This run uses the ASAP7 PDK with modified .lib files. The gates' delay, capacitance and power values were changed, so the results differ from those of the original ASAP7. The other PDK files (.lef, .gds, wire RC) are unchanged.

--- src/rtl/loong_enc_core.sv ---
// Iterative LOONG-64 encryption core: 4x4 nibble state, UNROLL rounds per clock, valid/ready on both sides.
// Optional build macro LOONG_TWEAK_EN adds a 64-bit tweak XORed into the key of odd rounds.
module loong_enc_core #(
  parameter int ROUNDS = 16,
  parameter int UNROLL = 1
) (
  input  logic        clk,
  input  logic        reset,
  input  logic        in_valid,
  output logic        in_ready,
  input  logic [63:0] plaintext,
  input  logic [63:0] key,
`ifdef LOONG_TWEAK_EN
  input  logic [63:0] tweak,
`endif
  output logic        out_valid,
  input  logic        out_ready,
  output logic [63:0] ciphertext,
  output logic        busy
);

  localparam int RW = $clog2(ROUNDS + 1);

  generate
    if (ROUNDS < 1 || ROUNDS > 16) begin : g_bad_rounds
      $error("loong_enc_core: ROUNDS must be in 1..16");
    end
    if (!(UNROLL == 1 || UNROLL == 2 || UNROLL == 4) || (ROUNDS % UNROLL) != 0) begin : g_bad_unroll
      $error("loong_enc_core: UNROLL must be 1, 2 or 4 and divide ROUNDS");
    end
  endgenerate

  typedef enum logic [1:0] {
    IDLE  = 2'd0,
    ROUND = 2'd1,
    DONE  = 2'd2
  } fsm_e;

  function automatic logic [3:0] sbox(input logic [3:0] x);
    logic [3:0] y;
    case (x)
      4'h0: y = 4'hC;  4'h1: y = 4'h5;  4'h2: y = 4'h6;  4'h3: y = 4'hB;
      4'h4: y = 4'h9;  4'h5: y = 4'h0;  4'h6: y = 4'hA;  4'h7: y = 4'hD;
      4'h8: y = 4'h3;  4'h9: y = 4'hE;  4'hA: y = 4'hF;  4'hB: y = 4'h8;
      4'hC: y = 4'h4;  4'hD: y = 4'h7;  4'hE: y = 4'h1;  default: y = 4'h2;
    endcase
    return y;
  endfunction

  function automatic logic [3:0] rc_tab(input int r);
    logic [3:0] c;
    case (r)
      0:  c = 4'h1;  1:  c = 4'h3;  2:  c = 4'h7;  3:  c = 4'hF;
      4:  c = 4'hE;  5:  c = 4'hD;  6:  c = 4'hB;  7:  c = 4'h6;
      8:  c = 4'hC;  9:  c = 4'h9;  10: c = 4'h2;  11: c = 4'h5;
      12: c = 4'hA;  13: c = 4'h4;  14: c = 4'h8;  15: c = 4'h3;
      default: c = 4'h6;
    endcase
    return c;
  endfunction

  // Round constant lives on the diagonal: cell(i,i) = RC_TAB[r] ^ i, all other cells zero.
  function automatic logic [63:0] rc_val(input int r);
    logic [63:0] v;
    v = '0;
    for (int i = 0; i < 4; i++) begin
      v[63 - 4 * (5 * i) -: 4] = rc_tab(r) ^ 4'(i);
    end
    return v;
  endfunction

  function automatic logic [63:0] sub_cells(input logic [63:0] s);
    logic [63:0] y;
    y = '0;
    for (int n = 0; n < 16; n++) begin
      y[4 * n +: 4] = sbox(s[4 * n +: 4]);
    end
    return y;
  endfunction

  // Row j-th cell becomes x[j] ^ x[j+1] ^ x[j+2] (mod 4), done as cell rotations of a 16-bit row.
  function automatic logic [63:0] mix_row(input logic [63:0] s);
    logic [63:0] y;
    logic [15:0] r;
    y = '0;
    for (int i = 0; i < 4; i++) begin
      r = s[63 - 16 * i -: 16];
      y[63 - 16 * i -: 16] = r ^ {r[11:0], r[15:12]} ^ {r[7:0], r[15:8]};
    end
    return y;
  endfunction

  // Column i-th cell becomes x[i] ^ x[i+1] ^ x[i+3] (mod 4).
  function automatic logic [63:0] mix_col(input logic [63:0] s);
    logic [63:0] y;
    logic [15:0] c;
    logic [15:0] m;
    y = '0;
    for (int j = 0; j < 4; j++) begin
      for (int i = 0; i < 4; i++) begin
        c[15 - 4 * i -: 4] = s[63 - 4 * (4 * i + j) -: 4];
      end
      m = c ^ {c[11:0], c[15:12]} ^ {c[3:0], c[15:4]};
      for (int i = 0; i < 4; i++) begin
        y[63 - 4 * (4 * i + j) -: 4] = m[15 - 4 * i -: 4];
      end
    end
    return y;
  endfunction

  function automatic logic [63:0] loong_round(input logic [63:0] s, input logic [63:0] rk,
                                              input int r);
    return sub_cells(mix_col(mix_row(sub_cells(s)))) ^ rk ^ rc_val(r);
  endfunction

  fsm_e          fsm_q,   fsm_d;
  logic [63:0]   data_q,  data_d;
  logic [63:0]   key_q,   key_d;
  logic [RW-1:0] rnd_q,   rnd_d;
  logic [63:0]   rk_odd;
  logic [63:0]   chain;
  logic          accept;
  int            rn;

`ifdef LOONG_TWEAK_EN
  logic [63:0]   tweak_q, tweak_d;
`endif

  // NOTE: every variable assigned in always_comb gets a default first so no path infers a latch.
  always_comb begin
    fsm_d  = fsm_q;
    data_d = data_q;
    key_d  = key_q;
    rnd_d  = rnd_q;
`ifdef LOONG_TWEAK_EN
    tweak_d = tweak_q;
    rk_odd  = key_q ^ tweak_q;
`else
    rk_odd  = key_q;
`endif

    in_ready = (fsm_q == IDLE) || ((fsm_q == DONE) && out_ready);
    accept   = in_valid && in_ready;

    chain = data_q;
    rn    = 0;
    for (int u = 0; u < UNROLL; u++) begin
      rn    = int'(rnd_q) + u + 1;
      chain = loong_round(chain, rn[0] ? rk_odd : key_q, rn);
    end

    case (fsm_q)
      ROUND: begin
        data_d = chain;
        rnd_d  = rnd_q + RW'(UNROLL);
        if (int'(rnd_q) + UNROLL == ROUNDS) begin
          fsm_d = DONE;
        end
      end
      DONE: begin
        if (out_ready && !in_valid) begin
          fsm_d = IDLE;
        end
      end
      default: ;
    endcase

    // A new block may arrive from IDLE or in the same cycle the previous result drains.
    if (accept) begin
      key_d  = key;
      data_d = plaintext ^ key ^ rc_val(0);
      rnd_d  = '0;
      fsm_d  = ROUND;
`ifdef LOONG_TWEAK_EN
      tweak_d = tweak;
`endif
    end
  end

  // NOTE: sequential state uses non-blocking assignments so all flops update from pre-edge values.
  always_ff @(posedge clk or posedge reset) begin
    if (reset) begin
      fsm_q  <= IDLE;
      data_q <= '0;
      key_q  <= '0;
      rnd_q  <= '0;
    end else begin
      fsm_q  <= fsm_d;
      data_q <= data_d;
      key_q  <= key_d;
      rnd_q  <= rnd_d;
    end
  end

`ifdef LOONG_TWEAK_EN
  always_ff @(posedge clk or posedge reset) begin
    if (reset) begin
      tweak_q <= '0;
    end else begin
      tweak_q <= tweak_d;
    end
  end
`endif

  assign out_valid  = (fsm_q == DONE);
  assign busy       = (fsm_q == ROUND) || (fsm_q == DONE);
  assign ciphertext = out_valid ? data_q : '0;

endmodule

--- config.mk ---
export PLATFORM = asap7
export DESIGN_NAME = loong_enc_core
export DESIGN_NICKNAME = d
export VERILOG_FILES = /design/src/rtl/loong_enc_core.sv
export SDC_FILE = /design/constraint.sdc
export NUM_CORES = 1
export LEC_CHECK = 0
export BUFFER_PORTS_ARGS = -buffer_cell BUFx2_ASAP7_75t_R
export CORE_AREA = 1 1 22.6 22.8
export CORNER = TC
export DETAILED_ROUTE_END_ITERATION = 16
export DIE_AREA = 0 0 23.6 23.8
export GPL_TIMING_DRIVEN = 1
export PLACE_DENSITY = 0.71
export SLEW_MARGIN = 25
export SYNTH_ARGS = -nofsm -noshare
export SYNTH_HDL_FRONTEND = slang
export SYNTH_SLANG_ARGS = --single-unit
export TC_NLDM_LIB_FILES = /design/modified/asap7sc7p5t_AO_RVT_TT_nldm_211120.lib /design/modified/asap7sc7p5t_INVBUF_RVT_TT_nldm_220122.lib /design/modified/asap7sc7p5t_OA_RVT_TT_nldm_211120.lib /design/modified/asap7sc7p5t_SIMPLE_RVT_TT_nldm_211120.lib /design/modified/asap7sc7p5t_SEQ_RVT_TT_nldm_220123.lib
--- constraint.sdc ---
# times in ps, capacitances in fF
create_clock -name clk -period 540 [get_ports clk]
set_input_delay 27 -clock clk [delete_from_list [all_inputs] [get_ports clk]]
set_output_delay 27 -clock clk [all_outputs]
set_load 5 [all_outputs]
--- asap7_excerpts/config.mk ---
# Some lines of asap7/config.mk
# A value set with ?= is a default, which the design's own settings replace.
export DONT_USE_CELLS          = *x1p*_ASAP7* *xp*_ASAP7*
export DONT_USE_CELLS          += SDF* ICG*
export IO_PLACER_H             ?= M4
export IO_PLACER_V             ?= M5
export MIN_ROUTING_LAYER       ?= M2
export MIN_CLK_ROUTING_LAYER   ?= M4
export MAX_ROUTING_LAYER       ?= M7
--- asap7_excerpts/tech.lef ---
# Some lines of asap7/lef/asap7_tech_1x_201209.lef
LAYER M2
  TYPE ROUTING ;
  DIRECTION HORIZONTAL ;
  WIDTH 0.018 ;
  PITCH 0.045 0.036 ;
END M2
LAYER M3
  TYPE ROUTING ;
  DIRECTION VERTICAL ;
  PITCH 0.036 ;
  WIDTH 0.018 ;
END M3
LAYER M4
  TYPE ROUTING ;
  DIRECTION HORIZONTAL ;
  PITCH 0.048 ;
  WIDTH 0.024 ;
END M4
LAYER M5
  TYPE ROUTING ;
  DIRECTION VERTICAL ;
  PITCH 0.048 ;
  WIDTH 0.024 ;
END M5
LAYER M6
  TYPE ROUTING ;
  DIRECTION HORIZONTAL ;
  PITCH 0.064 ;
  WIDTH 0.032 ;
END M6
LAYER M7
  TYPE ROUTING ;
  DIRECTION VERTICAL ;
  PITCH 0.064 ;
  WIDTH 0.032 ;
  TYPE ROUTING ;
  DIRECTION VERTICAL ;
END M7
# Some lines of asap7/lef/asap7sc7p5t_28_R_1x_220121a.lef
SITE asap7sc7p5t
  CLASS CORE ;
  SIZE 0.054 BY 0.270 ;
END asap7sc7p5t
--- asap7_excerpts/setRC.tcl ---
# Some lines of asap7/setRC.tcl
# Resistance in kohm and capacitance in fF, per um of wire. Final timing uses extracted values instead.
set_layer_rc -layer M2 -resistance 4.62311E-02 -capacitance 1.84542E-01
set_layer_rc -layer M3 -resistance 3.63251E-02 -capacitance 1.53955E-01
set_layer_rc -layer M4 -resistance 2.03083E-02 -capacitance 1.89434E-01
set_layer_rc -layer M5 -resistance 1.93005E-02 -capacitance 1.71593E-01
set_layer_rc -layer M6 -resistance 1.18619E-02 -capacitance 1.76146E-01
set_layer_rc -layer M7 -resistance 1.25311E-02 -capacitance 1.47030E-01
set_wire_rc -signal -resistance 3.23151E-02 -capacitance 1.73323E-01
set_wire_rc -clock -resistance 5.13971E-02 -capacitance 1.44549E-01
--- asap7_excerpts/modified/cells.lib ---
/* modified .lib (not the original values) */
/* Excerpt of the modified library that the flow read. It holds, for a selection of cell families,
   the type with the most total area after synthesis of the first run. Some cells of the worst setup
   path after synthesis of the first run are included. Some of that path's arcs have their delay
   table, with only the index points near the path's slews and loads. Of an arc's conditions, only
   those that set its delay on the path are kept. Further tables are examples, with their first few
   index points only. All files have the units and conditions of the first. Other cells, attributes
   and tables are omitted. */
/* /design/modified/asap7sc7p5t_AO_RVT_TT_nldm_211120.lib (modified) */
library (asap7sc7p5t_AO_RVT_TT_nldm_211120) {
  delay_model : table_lookup;
  capacitive_load_unit (1,ff);
  leakage_power_unit : "1pW";
  time_unit : "1ps";
  voltage_unit : "1V";
  input_threshold_pct_fall : 50;
  input_threshold_pct_rise : 50;
  nom_voltage : 0.7;
  output_threshold_pct_fall : 50;
  output_threshold_pct_rise : 50;
  slew_lower_threshold_pct_fall : 10;
  slew_lower_threshold_pct_rise : 10;
  slew_upper_threshold_pct_fall : 90;
  slew_upper_threshold_pct_rise : 90;
  lu_table_template (delay_template_7x7_x1) {
    variable_1 : input_net_transition;
    variable_2 : total_output_net_capacitance;
  }
  cell (AO21x1_ASAP7_75t_R) {
    area : 0.08748;
    leakage_power () {
      value : 43.6799;
    }
    pin (Y) {
      direction : output;
      function : "(A1 * A2) + (B)";
      timing () {
        related_pin : "A1";
        timing_sense : positive_unate;
        timing_type : combinational;
        cell_rise (delay_template_7x7_x1) {
          index_1 ("5, 10, 20");
          index_2 ("0.72, 1.44, 2.88");
          values ( \
            "14.8091, 17.7157, 22.9974", \
            "15.7931, 18.6983, 23.9752", \
            "17.6006, 20.5089, 25.7965" \
          );
        }
      }
    }
    pin (A1) {
      direction : input;
      capacitance : 0.4337;
    }
    pin (A2) {
      direction : input;
      capacitance : 0.444616;
    }
    pin (B) {
      direction : input;
      capacitance : 0.445175;
    }
  }
}
/* /design/modified/asap7sc7p5t_INVBUF_RVT_TT_nldm_220122.lib (modified) */
library (asap7sc7p5t_INVBUF_RVT_TT_nldm_211120) {
  lu_table_template (delay_template_7x7_x1) {
    variable_1 : input_net_transition;
    variable_2 : total_output_net_capacitance;
  }
  cell (BUFx2_ASAP7_75t_R) {
    area : 0.0729;
    leakage_power () {
      value : 83.2199;
    }
    pin (Y) {
      direction : output;
      function : "A";
    }
    pin (A) {
      direction : input;
      capacitance : 0.486194;
    }
  }
  cell (BUFx6f_ASAP7_75t_R) {
    area : 0.1458;
    pin (Y) {
      direction : output;
      function : "A";
      timing () {
        related_pin : "A";
        timing_sense : positive_unate;
        timing_type : combinational;
        cell_rise (delay_template_7x7_x1) {
          index_1 ("20, 40");
          index_2 ("2.88, 5.76, 11.52");
          values ( \
            "24.6569, 27.6653, 32.9664", \
            "30.8879, 33.9884, 39.3478" \
          );
        }
      }
    }
    pin (A) {
      direction : input;
      capacitance : 1.09461;
    }
  }
  cell (INVx1_ASAP7_75t_R) {
    area : 0.04374;
    leakage_power () {
      value : 32.23;
    }
    pin (Y) {
      direction : output;
      function : "!A";
    }
    pin (A) {
      direction : input;
      capacitance : 0.564134;
    }
  }
  cell (INVx2_ASAP7_75t_R) {
    area : 0.05832;
    pin (Y) {
      direction : output;
      function : "!A";
      timing () {
        related_pin : "A";
        timing_sense : negative_unate;
        timing_type : combinational;
        cell_fall (delay_template_7x7_x1) {
          index_1 ("10, 20, 40");
          index_2 ("1.44, 2.88, 5.76");
          values ( \
            "6.43256, 8.65865, 12.7681", \
            "8.44368, 11.4201, 15.9339", \
            "11.0878, 15.2017, 21.3237" \
          );
        }
      }
    }
    pin (A) {
      direction : input;
      capacitance : 1.08546;
    }
  }
}
/* /design/modified/asap7sc7p5t_OA_RVT_TT_nldm_211120.lib (modified) */
library (asap7sc7p5t_OA_RVT_TT_nldm_211120) {
  lu_table_template (delay_template_7x7_x1) {
    variable_1 : input_net_transition;
    variable_2 : total_output_net_capacitance;
  }
  cell (OA21x2_ASAP7_75t_R) {
    area : 0.10206;
    leakage_power () {
      value : 83.5763;
    }
    pin (Y) {
      direction : output;
      function : "(A1 * B) + (A2 * B)";
      timing () {
        related_pin : "A2";
        timing_sense : positive_unate;
        timing_type : combinational;
        cell_rise (delay_template_7x7_x1) {
          index_1 ("10, 20");
          index_2 ("1.44, 2.88, 5.76");
          values ( \
            "21.9589, 25.6327, 31.9927", \
            "25.0815, 28.7889, 35.1427" \
          );
        }
      }
    }
    pin (A1) {
      direction : input;
      capacitance : 0.549137;
    }
    pin (A2) {
      direction : input;
      capacitance : 0.579042;
    }
    pin (B) {
      direction : input;
      capacitance : 0.566927;
    }
  }
}
/* /design/modified/asap7sc7p5t_SIMPLE_RVT_TT_nldm_211120.lib (modified) */
library (asap7sc7p5t_SIMPLE_RVT_TT_nldm_211120) {
  lu_table_template (delay_template_7x7_x1) {
    variable_1 : input_net_transition;
    variable_2 : total_output_net_capacitance;
  }
  power_lut_template (power_template_7x7_x1) {
    variable_1 : input_transition_time;
    variable_2 : total_output_net_capacitance;
  }
  cell (AND3x1_ASAP7_75t_R) {
    area : 0.08748;
    leakage_power () {
      value : 72.5472;
    }
    pin (Y) {
      direction : output;
      function : "(A * B * C)";
      timing () {
        related_pin : "A";
        timing_sense : positive_unate;
        timing_type : combinational;
        cell_rise (delay_template_7x7_x1) {
          index_1 ("5, 10");
          index_2 ("0.72, 1.44, 2.88");
          values ( \
            "16.4274, 19.2642, 24.1157", \
            "17.3993, 20.2715, 25.0673" \
          );
        }
      }
    }
    pin (A) {
      direction : input;
      capacitance : 0.442316;
    }
    pin (B) {
      direction : input;
      capacitance : 0.414761;
    }
    pin (C) {
      direction : input;
      capacitance : 0.414217;
    }
  }
  cell (MAJx2_ASAP7_75t_R) {
    area : 0.13122;
    leakage_power () {
      value : 125.85;
    }
    pin (Y) {
      direction : output;
      function : "(A * B) + (A * C) + (B * C)";
      timing () {
        related_pin : "A";
        timing_sense : positive_unate;
        timing_type : combinational;
        cell_rise (delay_template_7x7_x1) {
          index_1 ("5, 10");
          index_2 ("1.44, 2.88");
          values ( \
            "20.4981, 24.1354", \
            "21.8934, 25.5235" \
          );
        }
      }
    }
    pin (A) {
      direction : input;
      capacitance : 0.645427;
    }
    pin (B) {
      direction : input;
      capacitance : 1.21793;
    }
    pin (C) {
      direction : input;
      capacitance : 1.03573;
    }
  }
  cell (NAND2x1_ASAP7_75t_R) {
    area : 0.08748;
    leakage_power () {
      value : 50.1795;
    }
    pin (Y) {
      direction : output;
      function : "(!A) + (!B)";
      timing () {
        related_pin : "A";
        timing_sense : negative_unate;
        timing_type : combinational;
        cell_rise (delay_template_7x7_x1) {
          index_1 ("5, 10, 20");
          index_2 ("0.72, 1.44");
          values ( \
            "9.13185, 11.7403", \
            "10.6414, 13.3355", \
            "13.8606, 16.504" \
          );
        }
      }
      internal_power () {
        related_pin : "B";
        rise_power (power_template_7x7_x1) {
          index_1 ("5, 10, 20");
          index_2 ("0.72, 1.44, 2.88");
          values ( \
            "0.178383, 0.185479, 0.191227", \
            "0.171366, 0.176925, 0.183356", \
            "0.164423, 0.168653, 0.175061" \
          );
        }
      }
    }
    pin (A) {
      direction : input;
      capacitance : 1.0991;
    }
    pin (B) {
      direction : input;
      capacitance : 1.09927;
    }
  }
  cell (NOR2x1_ASAP7_75t_R) {
    area : 0.08748;
    leakage_power () {
      value : 31.1839;
    }
    pin (Y) {
      direction : output;
      function : "(!A * !B)";
      timing () {
        related_pin : "A";
        timing_sense : negative_unate;
        timing_type : combinational;
        cell_rise (delay_template_7x7_x1) {
          index_1 ("5, 10");
          index_2 ("0.72, 1.44");
          values ( \
            "6.7422, 8.78036", \
            "7.83449, 9.88874" \
          );
        }
      }
    }
    pin (A) {
      direction : input;
      capacitance : 0.75102;
    }
    pin (B) {
      direction : input;
      capacitance : 0.762885;
    }
  }
  cell (OR3x1_ASAP7_75t_R) {
    area : 0.08748;
    leakage_power () {
      value : 59.2719;
    }
    pin (Y) {
      direction : output;
      function : "(A) + (B) + (C)";
    }
    pin (A) {
      direction : input;
      capacitance : 0.431802;
    }
    pin (B) {
      direction : input;
      capacitance : 0.403735;
    }
    pin (C) {
      direction : input;
      capacitance : 0.403944;
    }
  }
  cell (OR4x1_ASAP7_75t_R) {
    area : 0.10206;
    pin (Y) {
      direction : output;
      function : "(A) + (B) + (C) + (D)";
      timing () {
        related_pin : "C";
        timing_sense : positive_unate;
        timing_type : combinational;
        cell_fall (delay_template_7x7_x1) {
          index_1 ("10, 20");
          index_2 ("0.72, 1.44, 2.88");
          values ( \
            "36.6519, 40.6819, 47.2226", \
            "38.6533, 42.6983, 49.2213" \
          );
        }
      }
    }
    pin (A) {
      direction : input;
      capacitance : 0.435208;
    }
    pin (B) {
      direction : input;
      capacitance : 0.402854;
    }
    pin (C) {
      direction : input;
      capacitance : 0.399877;
    }
    pin (D) {
      direction : input;
      capacitance : 0.414079;
    }
  }
  cell (TIEHIx1_ASAP7_75t_R) {
    area : 0.04374;
    leakage_power () {
      value : 0.385807;
    }
    pin (H) {
      direction : output;
      function : "1";
    }
  }
  cell (XNOR2x1_ASAP7_75t_R) {
    area : 0.17496;
    pin (Y) {
      direction : output;
      function : "(A * B) + (!A * !B)";
      timing () {
        related_pin : "A";
        timing_sense : positive_unate;
        timing_type : combinational;
        when : "B";
        cell_rise (delay_template_7x7_x1) {
          index_1 ("20, 40, 80");
          index_2 ("0.72, 1.44, 2.88");
          values ( \
            "17.21, 18.702, 21.2924", \
            "20.9715, 22.5791, 25.1855", \
            "26.2397, 27.818, 30.4827" \
          );
        }
      }
    }
    pin (A) {
      direction : input;
      capacitance : 1.10928;
    }
    pin (B) {
      direction : input;
      capacitance : 1.10694;
    }
  }
  cell (XNOR2x2_ASAP7_75t_R) {
    area : 0.16038;
    leakage_power () {
      value : 111.172;
    }
    pin (Y) {
      direction : output;
      function : "(A * B) + (!A * !B)";
      internal_power () {
        related_pin : "B";
        when : "!A";
        rise_power (power_template_7x7_x1) {
          index_1 ("5, 10, 20");
          index_2 ("1.44, 2.88, 5.76");
          values ( \
            "0.455413, 0.462702, 0.469865", \
            "0.451731, 0.458718, 0.465618", \
            "0.446309, 0.453296, 0.460589" \
          );
        }
      }
    }
    pin (A) {
      direction : input;
      capacitance : 0.710038;
    }
    pin (B) {
      direction : input;
      capacitance : 0.686454;
    }
  }
}
/* /design/modified/asap7sc7p5t_SEQ_RVT_TT_nldm_220123.lib (modified) */
library (asap7sc7p5t_SEQ_RVT_TT_nldm_220123) {
  lu_table_template (delay_template_7x7) {
    variable_1 : input_net_transition;
    variable_2 : total_output_net_capacitance;
  }
  power_lut_template (passive_power_template_7x1) {
    variable_1 : input_transition_time;
  }
  cell (DFFASRHQNx1_ASAP7_75t_R) {
    area : 0.37908;
    leakage_power () {
      value : 190.446;
    }
    pin (QN) {
      direction : output;
      function : "IQN";
      timing () {
        related_pin : "CLK";
        timing_sense : non_unate;
        timing_type : rising_edge;
        cell_rise (delay_template_7x7) {
          index_1 ("5, 10");
          index_2 ("0.72, 1.44, 2.88");
          values ( \
            "51.7989, 57.0373, 65.6516", \
            "53.5408, 58.7776, 67.3977" \
          );
        }
      }
    }
    pin (CLK) {
      direction : input;
      capacitance : 0.36569;
      internal_power () {
        when : "(!D * !RESETN * !SETN * !QN)";
        rise_power (passive_power_template_7x1) {
          index_1 ("5, 10, 20");
          values ( \
            "0.20026, 0.198081, 0.194421" \
          );
        }
      }
    }
    pin (D) {
      direction : input;
      capacitance : 0.443726;
    }
    pin (RESETN) {
      direction : input;
      capacitance : 0.584434;
    }
    pin (SETN) {
      direction : input;
      capacitance : 0.852766;
    }
    ff (IQN,IQNN) {
      clear : "!SETN";
      clocked_on : "CLK";
      next_state : "!D";
      preset : "!RESETN";
    }
  }
}
Results with the modified .lib:
== Word-level counts from Yosys, hierarchy flattened ==
Memories as Yosys holds them, arrays and structs flattened.
Cells that the tools add are included.

* $add $sub $neg: 2
* Equal/unequal tests: 5
* Mux-type cells: 13
* Bitwise operators: 23
* Reduce and logical (&&, ||, !) cells: 11

{| class="wikitable"
|+ Operators by type and width
! kind !! number
|-
| XOR 16 bit || 16
|-
| two-way mux 64 bit || 3
|-
| XOR 64 bit || 3
|-
| logical NOT 28 bit || 1
|-
| two-way mux 4 bit || 4
|-
| two-way mux 5 bit || 2
|-
| adder 5 x 1 -> 6 bit (second input constant) || 1
|-
| equality test 6 x 5 -> 1 bit (second input constant) || 1
|-
| two-way mux 2 bit || 3
|-
| adder 5 x 1 -> 5 bit (second input constant) || 1
|-
| inverter 4 bit || 1
|-
| one-hot mux 2 bit (2 select lines) || 1
|-
| logical AND 1 bit || 3
|-
| != test 3 x 1 -> 1 bit (second input constant) || 1
|-
| != test 3 bit (second input constant) || 1
|-
| AND reduction 3 bit || 1
|-
| nonzero test 3 bit || 1
|-
| equality test 2 x 1 -> 1 bit (second input constant) || 1
|-
| equality test 2 bit (second input constant) || 1
|-
| logical NOT 2 bit || 1
|-
| logical OR 1 bit || 2
|-
| inverter 1 bit || 2
|-
| inverter 2 bit || 1
|-
| nonzero test 2 bit || 1
|-
| logical NOT 1 bit || 1
|}

* Bits in registers: 135
* Memory bits (read-only): 2304
* Input port bits: 132
* Output and inout bits: 67
* Logic and storage cells: 94
* Memories: 36

{| class="wikitable"
|+ Memory list
! name !! depth !! width !! rd ports !! clocked after Yosys merged registers in !! write ports !! RTL line !! RTL
|-
| (no name shown) || 16 || 4 || 1 || 0 || 0 || 41 || <nowiki>case (x)</nowiki>
|-
| (no name shown) || 16 || 4 || 1 || 0 || 0 || 41 ||
|-
| (no name shown) || 16 || 4 || 1 || 0 || 0 || 41 ||
|-
| (no name shown) || 16 || 4 || 1 || 0 || 0 || 41 ||
|-
| (no name shown) || 16 || 4 || 1 || 0 || 0 || 41 ||
|-
| (no name shown) || 16 || 4 || 1 || 0 || 0 || 41 ||
|-
| +30 memories || -- || -- || -- || -- || -- || -- ||
|}

== Logic depth before layout (Yosys ltp) ==
Gate-level depths: netlist of the first run.
An unclocked memory read counts as a cell.

* Depth after elaboration: 10
* Mapped depth: 13

== Worst setup path after synthesis of the first run ==
Ideal clock, no wire load.

* Path type: reg2reg
* Start: register data_q[11]
* End: register data_q[11]
* Library setup time: 19.0 ps
* Data arrival time: 372.9 ps
* Required time: 521.0 ps
* Slack: 148.1 ps
* Stages on the path, launching flop included: 14
* Period minus slack after synthesis: 391.9 ps
* Path through: DFFASRHQNx1 -> BUFx6f -> INVx2 -> OR4x1 -> OA211x2 -> XOR2x2 -> XNOR2x1 -> XNOR2x1 -> XNOR2x1 -> INVx1 -> OR4x1 -> OA211x2 -> XNOR2x1 -> OA21x2

* Word-level cells in the longest chain between the ends: 10

{| class="wikitable"
|+ RTL lines
! item !! RTL line !! RTL
|-
| start: declaration || 117 || <nowiki>logic [63:0] data_q, data_d;</nowiki>
|-
| start signal: assignment || 189 || <nowiki>data_q <= data_d;</nowiki>
|-
| memory (16 x 4 bit) || -- ||
|-
| XOR 16 bit (2 in a row) || 88 || <nowiki>y[63 - 16 * i -: 16] = r ^ {r[11:0], r[15:12]} ^ {r[7:0], r[15:8]};</nowiki>
|-
| XOR 16 bit (2 in a row) || 103 || <nowiki>m = c ^ {c[11:0], c[15:12]} ^ {c[3:0], c[15:4]};</nowiki>
|-
| memory (16 x 4 bit) || -- ||
|-
| XOR 64 bit (2 in a row) || 113 || <nowiki>return sub_cells(mix_col(mix_row(sub_cells(s)))) ^ rk ^ rc_val(r);</nowiki>
|-
| two-way mux 64 bit || 152 || <nowiki>case (fsm_q)</nowiki>
|-
| two-way mux 64 bit || 169 || <nowiki>if (accept) begin</nowiki>
|}

No other way between the ends. The select of a mux whose other input is x is not followed.
A chain may end at the register's enable or synchronous reset.

== Worst setup path after layout of the first run ==
* Start: register fsm_q[0]
* End: output busy

* Word-level cells in the longest chain between the ends: 2

{| class="wikitable"
|+ RTL lines
! item !! RTL line !! RTL
|-
| start: declaration || 116 || <nowiki>fsm_e fsm_q, fsm_d;</nowiki>
|-
| start signal: assignment || 188 || <nowiki>fsm_q <= fsm_d;</nowiki>
|-
| equality test 2 x 1 -> 1 bit or equality test 2 bit (tied branches) || 206 || <nowiki>assign busy = (fsm_q == ROUND) || (fsm_q == DONE);</nowiki>
|-
| logical OR 1 bit (*) || 206 ||
|-
| end: declaration || 19 || <nowiki>output logic busy</nowiki>
|}

Every way passes the cells marked *; elsewhere a longest branch is shown, timed or not.

== Cells and area after synthesis of the first run, for the excerpt's cell types ==
{| class="wikitable"
|+ Cells by type
! library cell !! number !! total area (µm²)
|-
| DFFASRHQNx1 || 135 || 51.176
|-
| XNOR2x2 || 290 || 46.510
|-
| NAND2x1 || 144 || 12.597
|-
| OA21x2 || 123 || 12.553
|-
| XNOR2x1 || 59 || 10.323
|-
| BUFx2 || 126 || 9.185
|-
| OR3x1 || 102 || 8.923
|-
| AND3x1 || 101 || 8.835
|-
| AO21x1 || 85 || 7.436
|-
| INVx1 || 95 || 4.155
|-
| OR4x1 || 25 || 2.552
|-
| NOR2x1 || 25 || 2.187
|-
| BUFx6f || 8 || 1.166
|-
| INVx2 || 9 || 0.525
|-
| MAJx2 || 1 || 0.131
|-
| TIEHIx1 || 1 || 0.044
|-
| other types (22) || 398 || 51.263
|-
| total || 1727 || 229.562
|}

== Worst setup path after synthesis of the first run, arc by arc ==
Ideal clock, no wire load.

* Path type: reg2reg
* Launch clock arrival: 0.0 ps

{| class="wikitable"
|+ Arc by arc
! library cell !! pins !! transitions !! input transition (ps) !! load (fF) !! cell delay (ps) !! output arrival (ps)
|-
| DFFASRHQNx1 || CLK->QN || rise->rise || 0.0 || 1.09 || 52.8 || 52.8
|-
| BUFx6f || A->Y || rise->rise || 23.1 || 5.80 || 28.7 || 81.4
|-
| INVx2 || A->Y || rise->fall || 16.4 || 1.63 || 8.1 || 89.5
|-
| OR4x1 || D->Y || fall->fall || 8.3 || 0.39 || 35.1 || 124.7
|-
| OA211x2 || C->Y || fall->fall || 11.6 || 1.89 || 40.5 || 165.1
|-
| XOR2x2 || A->Y || fall->rise || 17.1 || 3.59 || 30.3 || 195.4
|-
| XNOR2x1 || B->Y || rise->rise || 15.9 || 2.17 || 18.8 || 214.2
|-
| XNOR2x1 || A->Y || rise->rise || 20.4 || 1.10 || 18.1 || 232.3
|-
| XNOR2x1 || B->Y || rise->rise || 13.6 || 3.86 || 21.2 || 253.5
|-
| INVx1 || A->Y || rise->fall || 29.6 || 1.93 || 15.4 || 268.9
|-
| OR4x1 || C->Y || fall->fall || 17.3 || 0.39 || 36.3 || 305.2
|-
| OA211x2 || C->Y || fall->fall || 11.6 || 1.11 || 38.3 || 343.5
|-
| XNOR2x1 || B->Y || fall->rise || 14.4 || 0.58 || 8.8 || 352.2
|-
| OA21x2 || A2->Y || rise->rise || 14.1 || 0.44 || 20.7 || 372.9
|}

* Data arrival time: 372.9 ps
* Required time: 521.0 ps
* Slack: 148.1 ps

Results with the modified .lib:
==> results of run 1 <==
==> critical path, cell delays in order (launching register included) <==
cell         delay [ps]
DFFASRHQNx1         139
INVx1                39
NAND2x1              20
BUFx3                83
NAND2x1              16
BUFx2                39
==> path summary, 6_finish.rpt <==
check,startpoint,endpoint,slack (ps),depth (start not counted)
worst min register to register,key_q[46],data_q[46],69,2
worst max register to register,fsm_q[0],data_q[50],93,6
min in group clk,key[12],data_q[12],5,5
max in group asynchronous,reset,data_q[15],455,5
worst max-delay path,fsm_q[0],busy,56,5
worst min-delay path,reset,key_q[40],2,5
==> layout make-up <==
type	instances	area share (%)
clock inverters	5	0.1325
well taps	160	1.696
flip-flops and latches	135	18.60
multi-input cells	1332	58.65
repair buffers	526	14.20
inverters	104	1.712
tie cells	135	2.147
clock buffers	26	2.857
==> through the flow <==
stage | setup slack (ps) | area [µm²] | hold WS, ps
3_5_place_dp | 119.0 | 243.2 | 48.58
4_1_cts | 53.72 | 274.5 | 0.2335
2_1_floorplan | 148.1 | 235.4 | 36.42
3_3_place_gp | 121.9 | 243.2 | 48.48
6_report | 55.68 | 275.1 | 2.283
5_1_grt | 39.99 | 275.1 | 0.3343
==> placed cells by master (no fill, tap or decap), drive strengths merged, types with 27 or more instances in the layout <==
cell type | Yosys | layout
AND2 | 51 | 51
INV | 104 | 109
XNOR2 | 349 | 349
AO21 | 86 | 86
TIEHI | 1 | 135
AO32 | 27 | 27
XOR2 | 123 | 123
AND3 | 101 | 101
DFFASRHQN | 135 | 135
OR3 | 102 | 102
OA21 | 123 | 123
OA211 | 43 | 43
BUF | 155 | 552
AOI22 | 29 | 29
AND4 | 29 | 29
NAND2 | 144 | 144
==> registers in the layout (all words and copies together), names as in the netlist <==
register / flops
data_q: 64
rnd_q: 5
key_q: 64
fsm_q: 2
==> metal layers <==
layer / vias to the layer above / part of all wire, % / wire length [µm]
M1: 6605 / - / -
M2: 10010 / 35 / 1988
M3: 1199 / 52 / 2989
M4: 168 / 10 / 585
M5: 0 / 3.4 / 197
M6: 0 / 0 / 0
M7: - / 0 / 0
==> cell families after synthesis <==
group / count (synthesis)
flops: 135
other cells: 1
compound gates: 357
simple gates: 502
fa+ha+maj: 1
buf+inv: 259
xor+xnor: 472
==> results_dict.tcl, run 1 <==
set metrics [dict create \
    synth_common_cells "XNOR2x2, NAND2x1, DFFASRHQNx1, BUFx2, OA21x2" \
    relSlewSlack_pct 29.39 \
    rows 80 \
    synth_compound_gate_area_share_pct 17.17 \
    setup_violations 0 \
    post-route-min-period_ps 484.3 \
    use_m3_pct 26.44 \
    worst_setup_path_end_kind "output port" \
    cts.sinks 135 \
    start_util_pct 49.33 \
    antennaDiodeCount 0 \
    drv_cap 0 \
    cts_resized 0 \
    critPathLaunchType "flip-flop" \
    min_period_over_period_pct 89.69 \
    rsz0062_at_grt "no" \
    cts_setup_buffers 0 \
    gr-max-usage-layer "M2" \
    die_h_um 23.80 \
    layout.nets 2383 \
    m4_usage_pct 3.018 \
    crit_required_ps 513 \
    num_vias 17980 \
    wire_per_inst_um 2.377 \
    synth-seq-area-share_pct 22.29 \
    io_pins 199 \
    clk_latency_ps 103 \
    die_w_um 23.60 \
    core-area_um2 465.4 \
    path_clk_slew_ps 15 \
    synth.largest_area_cell "DFFASRHQNx1" \
    fillers 2382 \
    gp_congestion 0.6562 \
    dpl.hpwl_mm 4.163 \
    numCtsBuffers 17 \
    crit_fanout 49 \
    dp_cells 2072 \
    vias_per_cell 7.421 \
    synthAdderAreaFrac_pct 0.05716 \
    slew_violations 0 \
    synthSimpleGateAreaFrac_pct 19.70 \
    worst_pin_slew_ps 226.0 \
    min_path_type "in -> async" \
    cts_root_buf "BUFx8" \
    grt_max_degree 77 \
    die-area_um2 561.7 \
    utilization_pct 59.10 \
    netlist.area_leader.share_pct 22.29 \
    drc 0 \
    ys.warnings.count 1 \
    clockBufferDepth 2 \
    grt_usage_pct 12.33 \
    area_delta_synth_final_pct 19.82 \
    async_reset_ff_share_pct 100.0 \
    wl_mm 5.760 \
    synthXorXnorAreaFrac_pct 33.36 \
    first_pass_iters 4 \
    postRouteAntennaNets 0 \
    layout.cells.non_filler 2423 \
    fmax_mhz 2065 \
    synth-seq-cells 135 \
    synth_area_um2 229.6 \
    overflow 0 \
    worst_clock_skew_ps 8.960 \
    seq_area_um2 51.18 \
    status "completed" \
    synth_area_per_cell_um2 0.1329 \
    io_buffer_count 198 \
    drt_iter0_drc 353 \
    netlist_instances 1727 \
    synth_comb_area_leader "XOR/XNOR gates" \
    multiInputGateArea_um2 161.3 \
    yosysMostFrequentCell "XNOR2x2" \
    synthDistinctLibCells 38 \
    drive_gt1_share_pct 54.00 \
    gr-usage-m2_pct 27.21 \
    grt_pass1_vias 16450 \
    grt_pass1_wl_mm 8.700 \
    htreeDepth 4 \
    hold_viol_final 0 \
    fin_tns_setup_ps 0 \
    synthTopCellsByArea "DFFASRHQNx1, XNOR2x2, XOR2x2" \
    cp.arrival_ps 457 \
    synth_ff_type "DFFASRHQNx1" \
    cts.hold.buffers_added 317 \
    cts_tree "built" \
    path_class "reg -> out" \
]
Power of run 1 is not shown: default switching activity piles up to over one toggle a cycle in this logic, so the estimate is an artifact.
==> inputs of run 2 (changes only) <==
==> constraint.sdc (replaced) <==
# times in ps, capacitances in fF
create_clock -name clk -period 540 [get_ports clk]
set_input_delay 108 -clock clk [delete_from_list [all_inputs] [get_ports clk]]
set_output_delay 108 -clock clk [all_outputs]
set_load 5 [all_outputs]
Results with the modified .lib:
==> results_dict.tcl, run 2 (same netlist as run 1, synthesis figures left out) <==
set metrics [dict create \
    drc 0 \
    critPathLaunchType "flip-flop" \
    wl_mm 5.428 \
    final_cell_mix "XNOR2x2, BUFx2, NAND2x1, DFFASRHQNx1, TIEHIx1" \
    crit_required_ps 432 \
    start_util_pct 49.33 \
    path_clk_slew_ps 17 \
    hold_viol_final 0 \
    cts.sinks 135 \
    fmax_mhz 2006 \
    placed_cell_area_um2 243.7 \
    die_w_um 23.60 \
    area_delta_synth_final_pct 9.565 \
    critical_path_depth 4 \
    cts_resized 0 \
    first_pass_iters 4 \
    antennaDiodeCount 0 \
    io_buffer_count 198 \
    numCtsBuffers 17 \
    slew_violations 0 \
    worst_clock_skew_ps 29.65 \
    path_class "reg -> out" \
    min_period_over_period_pct 92.30 \
    die_h_um 23.80 \
    largestRegisters "data_q: 64 flops, key_q: 64 flops, rnd_q: 5 flops" \
    critPathMaxStageDelay_ps 61 \
    clk_latency_ps 119 \
    fillers 2360 \
    die-area_um2 561.7 \
    layout_commonest_cell "XNOR2x2" \
    rsz0062_at_grt "no" \
    cp_num_buf_inv 3 \
    clockBufferDepth 2 \
    design_area_um2 251.5 \
    cts.hold.buffers_added 0 \
    core-area_um2 465.4 \
    vias_per_cell 7.878 \
    cts_root_buf "BUFx8" \
    grt_pass1_wl_mm 8.082 \
    cts_tree "built" \
    layout.nets 2070 \
    cp_top_family "buffers and inverters" \
    setup_violations 0 \
    grt_pass1_vias 14700 \
    dpl.hpwl_mm 4.241 \
    crit_fanout 30 \
    worst_setup_path_end_kind "output port" \
    num_vias 16630 \
    cpMaxStageDelayCell "DFFASRHQNx1" \
    fin_tns_setup_ps 0 \
    status "completed" \
    drv_cap 0 \
    overflow 0 \
    worst_r2r_path_depth 12 \
    htreeDepth 4 \
    grt_max_degree 62 \
    cts_setup_buffers 0 \
    drive_gt1_share_pct 46.69 \
    wire_per_inst_um 2.571 \
    cp.arrival_ps 390 \
    holdPathStages 3 \
    rows 80 \
    grt_usage_pct 11.58 \
    relSlewSlack_pct 34.76 \
    postRouteAntennaNets 0 \
    crit_top_cell "BUFx3" \
    min_path_type "in -> reg" \
    io_pins 199 \
    post-route-min-period_ps 498.4 \
    worst_pin_slew_ps 208.8 \
    cp_cell_sequence "BUFx3, OA21x2, BUFx3, BUFx2" \
    drt_iter0_drc 423 \
    gp_congestion 0.6466 \
]
[run 2: changes by cell type in the layout (fill, tap and decap cells not counted), sizes merged]
cell / delta
INV: +2
BUF: -314
[run 2: final cells by class]
class                   instances  area, µm²  area share, %
inverters                     104      4.724          1.878
well taps                     160      4.666          1.855
multi-input cells            1332      161.3          64.14
clock inverters                 7     0.5103         0.2029
flip-flops and latches        135      51.18          20.35
tie cells                     135      5.905          2.348
repair buffers                213      15.92          6.330
clock buffers                  25      7.290          2.898
[run 2: layer usage]
metal / track usage [%] / up-vias / wire [µm]
M4: 2.819 / 173 / 557
M5: 2.926 / 0 / 169
M1: - / 5985 / -
M3: 24.13 / 1128 / 2757
M7: 0 / - / 0
M6: 0 / 0 / 0
M2: 26.47 / 9345 / 1944
[run 2: final timing paths]
check | slack, ps | to | start
min in group asynchronous | 23 | key_q[38] | reset
max in group asynchronous | 358 | key_q[15] | reset
worst max-delay path | 42 | in_ready | fsm_q[0]
worst min-delay path | 14 | fsm_q[1] | out_ready
worst min register to register | 65 | data_q[46] | key_q[46]
worst max register to register | 95 | data_q[62] | data_q[39]
[run 2: metrics by stage]
step / cells / util, % / setup WS, ps / hold slack (ps)
floorplan: 1861 / - / 148.1 / 66.41
global placement: 2079 / 52.37 / 125.5 / 70.03
detailed placement: 2079 / 52.37 / 120.4 / 70.88
CTS: 2111 / 54.04 / 18.22 / 23.18
global route: 2111 / 54.04 / 32.99 / 10.51
finish: 2111 / 54.04 / 41.60 / 13.95
[run 2: worst min-delay path, cell delays in order]
cell	delay, ps
BUFx2	18
AO21x1	16
NAND2x1	6
Power of run 2 is left out for the same reason.
==> inputs of run 3 (changes only) <==
Settings changed: RECOVER_POWER set to 50.
Results with the modified .lib:
==> results_dict.tcl, run 3 (same netlist as run 1, synthesis figures left out) <==
set metrics [dict create \
    cp.arrival_ps 389 \
    first_pass_iters 4 \
    drv_cap 1 \
    num_vias 16570 \
    crit_fanout 30 \
    postRouteAntennaNets 0 \
    min_period_over_period_pct 91.96 \
    min_path_type "in -> reg" \
    violations "max-capacitance violations, max-slew violations" \
    drc 0 \
    cp_num_buf_inv 3 \
    post-route-min-period_ps 496.6 \
    start_util_pct 49.33 \
    htreeDepth 4 \
    rows 80 \
    drt_iter0_drc 392 \
    cts_root_buf "BUFx8" \
    worst_pin_slew_ps 421.2 \
    top_layer "M7" \
    hold_end "fsm_q[1]" \
    cp_top_family "buffers and inverters" \
    holdPathStages 3 \
    die_w_um 23.60 \
    cts.sinks 135 \
    wl_mm 5.432 \
    grt_max_degree 62 \
    vias_per_cell 7.849 \
    worstHoldStart "out_ready" \
    largestRegisters "data_q: 64 flops, key_q: 64 flops, rnd_q: 5 flops" \
    rr_endpoint "data_q[50]" \
    die-area_um2 561.7 \
    layout.nets 2070 \
    worst_clock_skew_ps 28.71 \
    dpl.hpwl_mm 4.241 \
    cts_setup_buffers 0 \
    io_pins 199 \
    rsz0062_at_grt "no" \
    drive_gt1_share_pct 46.64 \
    gp_congestion 0.6466 \
    m3_wirelength_mm 2.769 \
    overflow 0 \
    clockBufferDepth 2 \
    grt_pass1_wl_mm 8.082 \
    final_cell_mix "XNOR2x2, BUFx2, NAND2x1, DFFASRHQNx1, TIEHIx1" \
    antennaDiodeCount 0 \
    relSlewSlack_pct -31.62 \
    crit_required_ps 432 \
    grt_usage_pct 11.58 \
    numCtsBuffers 17 \
    cp_cell_sequence "BUFx3, OA21x2, BUFx3, BUFx2" \
    hold_viol_final 0 \
    reg2reg_setup_slack_ps 56 \
    clk_latency_ps 119 \
    slew_violations 62 \
    die_h_um 23.80 \
    worst_r2r_path_depth 7 \
    area_delta_synth_final_pct 9.438 \
    critPathMaxStageDelay_ps 61 \
    status "finished, violations left" \
    io_buffer_count 198 \
    crit_top_cell "BUFx3" \
    core-area_um2 465.4 \
    layout_commonest_cell "XNOR2x2" \
    wire_per_inst_um 2.573 \
    path_class "reg -> out" \
    m2_length_mm 1.953 \
    cpMaxStageDelayCell "DFFASRHQNx1" \
    critPathLaunchType "flip-flop" \
    fin_tns_setup_ps 0 \
    path_clk_slew_ps 17 \
    cts.hold.buffers_added 0 \
    worst_setup_path_end_kind "output port" \
    reg2reg_from "fsm_q[0]" \
    grt_pass1_vias 14700 \
    m4WireLength_um 543 \
    cts_tree "built" \
    fmax_mhz 2014 \
    setup_violations 0 \
]
run 3: cell count changes in the layout (fill, tap and decap cells not counted):
cell / previous run / this run
BUFx2: 200 / 206
INVx1: 93 / 94
BUFx6f: 3 / 0
INVx3: 8 / 7
BUFx3: 12 / 9
run 3: tightest hold or removal path, delay by kind of cell:
kind	cells	cell delay [ps]
buffers and inverters	1	18
AND/OR/NAND/NOR	1	6
AO/OA/AOI/OAI	1	16
run 3: worst max path at each step:
stage / to / slack, ps / depth (start not counted) / startpoint
after floorplan: data_q[11] / 148 / 13 / data_q[11]
after detailed placement: data_q[50] / 120 / 12 / data_q[51]
after CTS: ciphertext[31] / 18 / 4 / fsm_q[1]
final: in_ready / 43 / 4 / fsm_q[0]
after global placement: data_q[52] / 126 / 6 / out_ready
after global routing: in_ready / 33 / 4 / fsm_q[0]
run 3: final cells by class:
class                      count  area [µm²]
tie                          135       5.905
clock inverter                 7      0.5103
clock buffer                  25       7.290
fill                        2361       214.2
multi-input combinational   1332       161.3
timing repair buffer         213       15.66
tap                          160       4.666
inverter                     104       4.695
sequential                   135       51.18
run 3: metrics by stage:
stage | std cells | area [µm²] | worst slack, ps | utilization, % | hold slack, ps
floorplan | 1861 | 235.4 | 148.1 | - | 66.41
global placement | 2079 | 243.7 | 125.5 | 52.37 | 70.03
detailed placement | 2079 | 243.7 | 120.4 | 52.37 | 70.88
CTS | 2111 | 251.5 | 18.22 | 54.04 | 23.18
global route | 2111 | 251.2 | 32.99 | 53.98 | 10.51
finish | 2111 | 251.2 | 43.40 | 53.98 | 14.21
run 3: timing repair:
action	CTS	global route
endpoints found under the setup margin	0	23
hold endpoints to repair	0	0
gates resized for setup	0	1
run 3: per-layer routing:
layer	up-vias	global-route usage [%]
M2	9339	26.47
M6	2	0
M5	2	2.926
M3	1079	24.13
M1	5987	-
M7	-	0
M4	161	2.819
Power of run 3 is left out for the same reason.
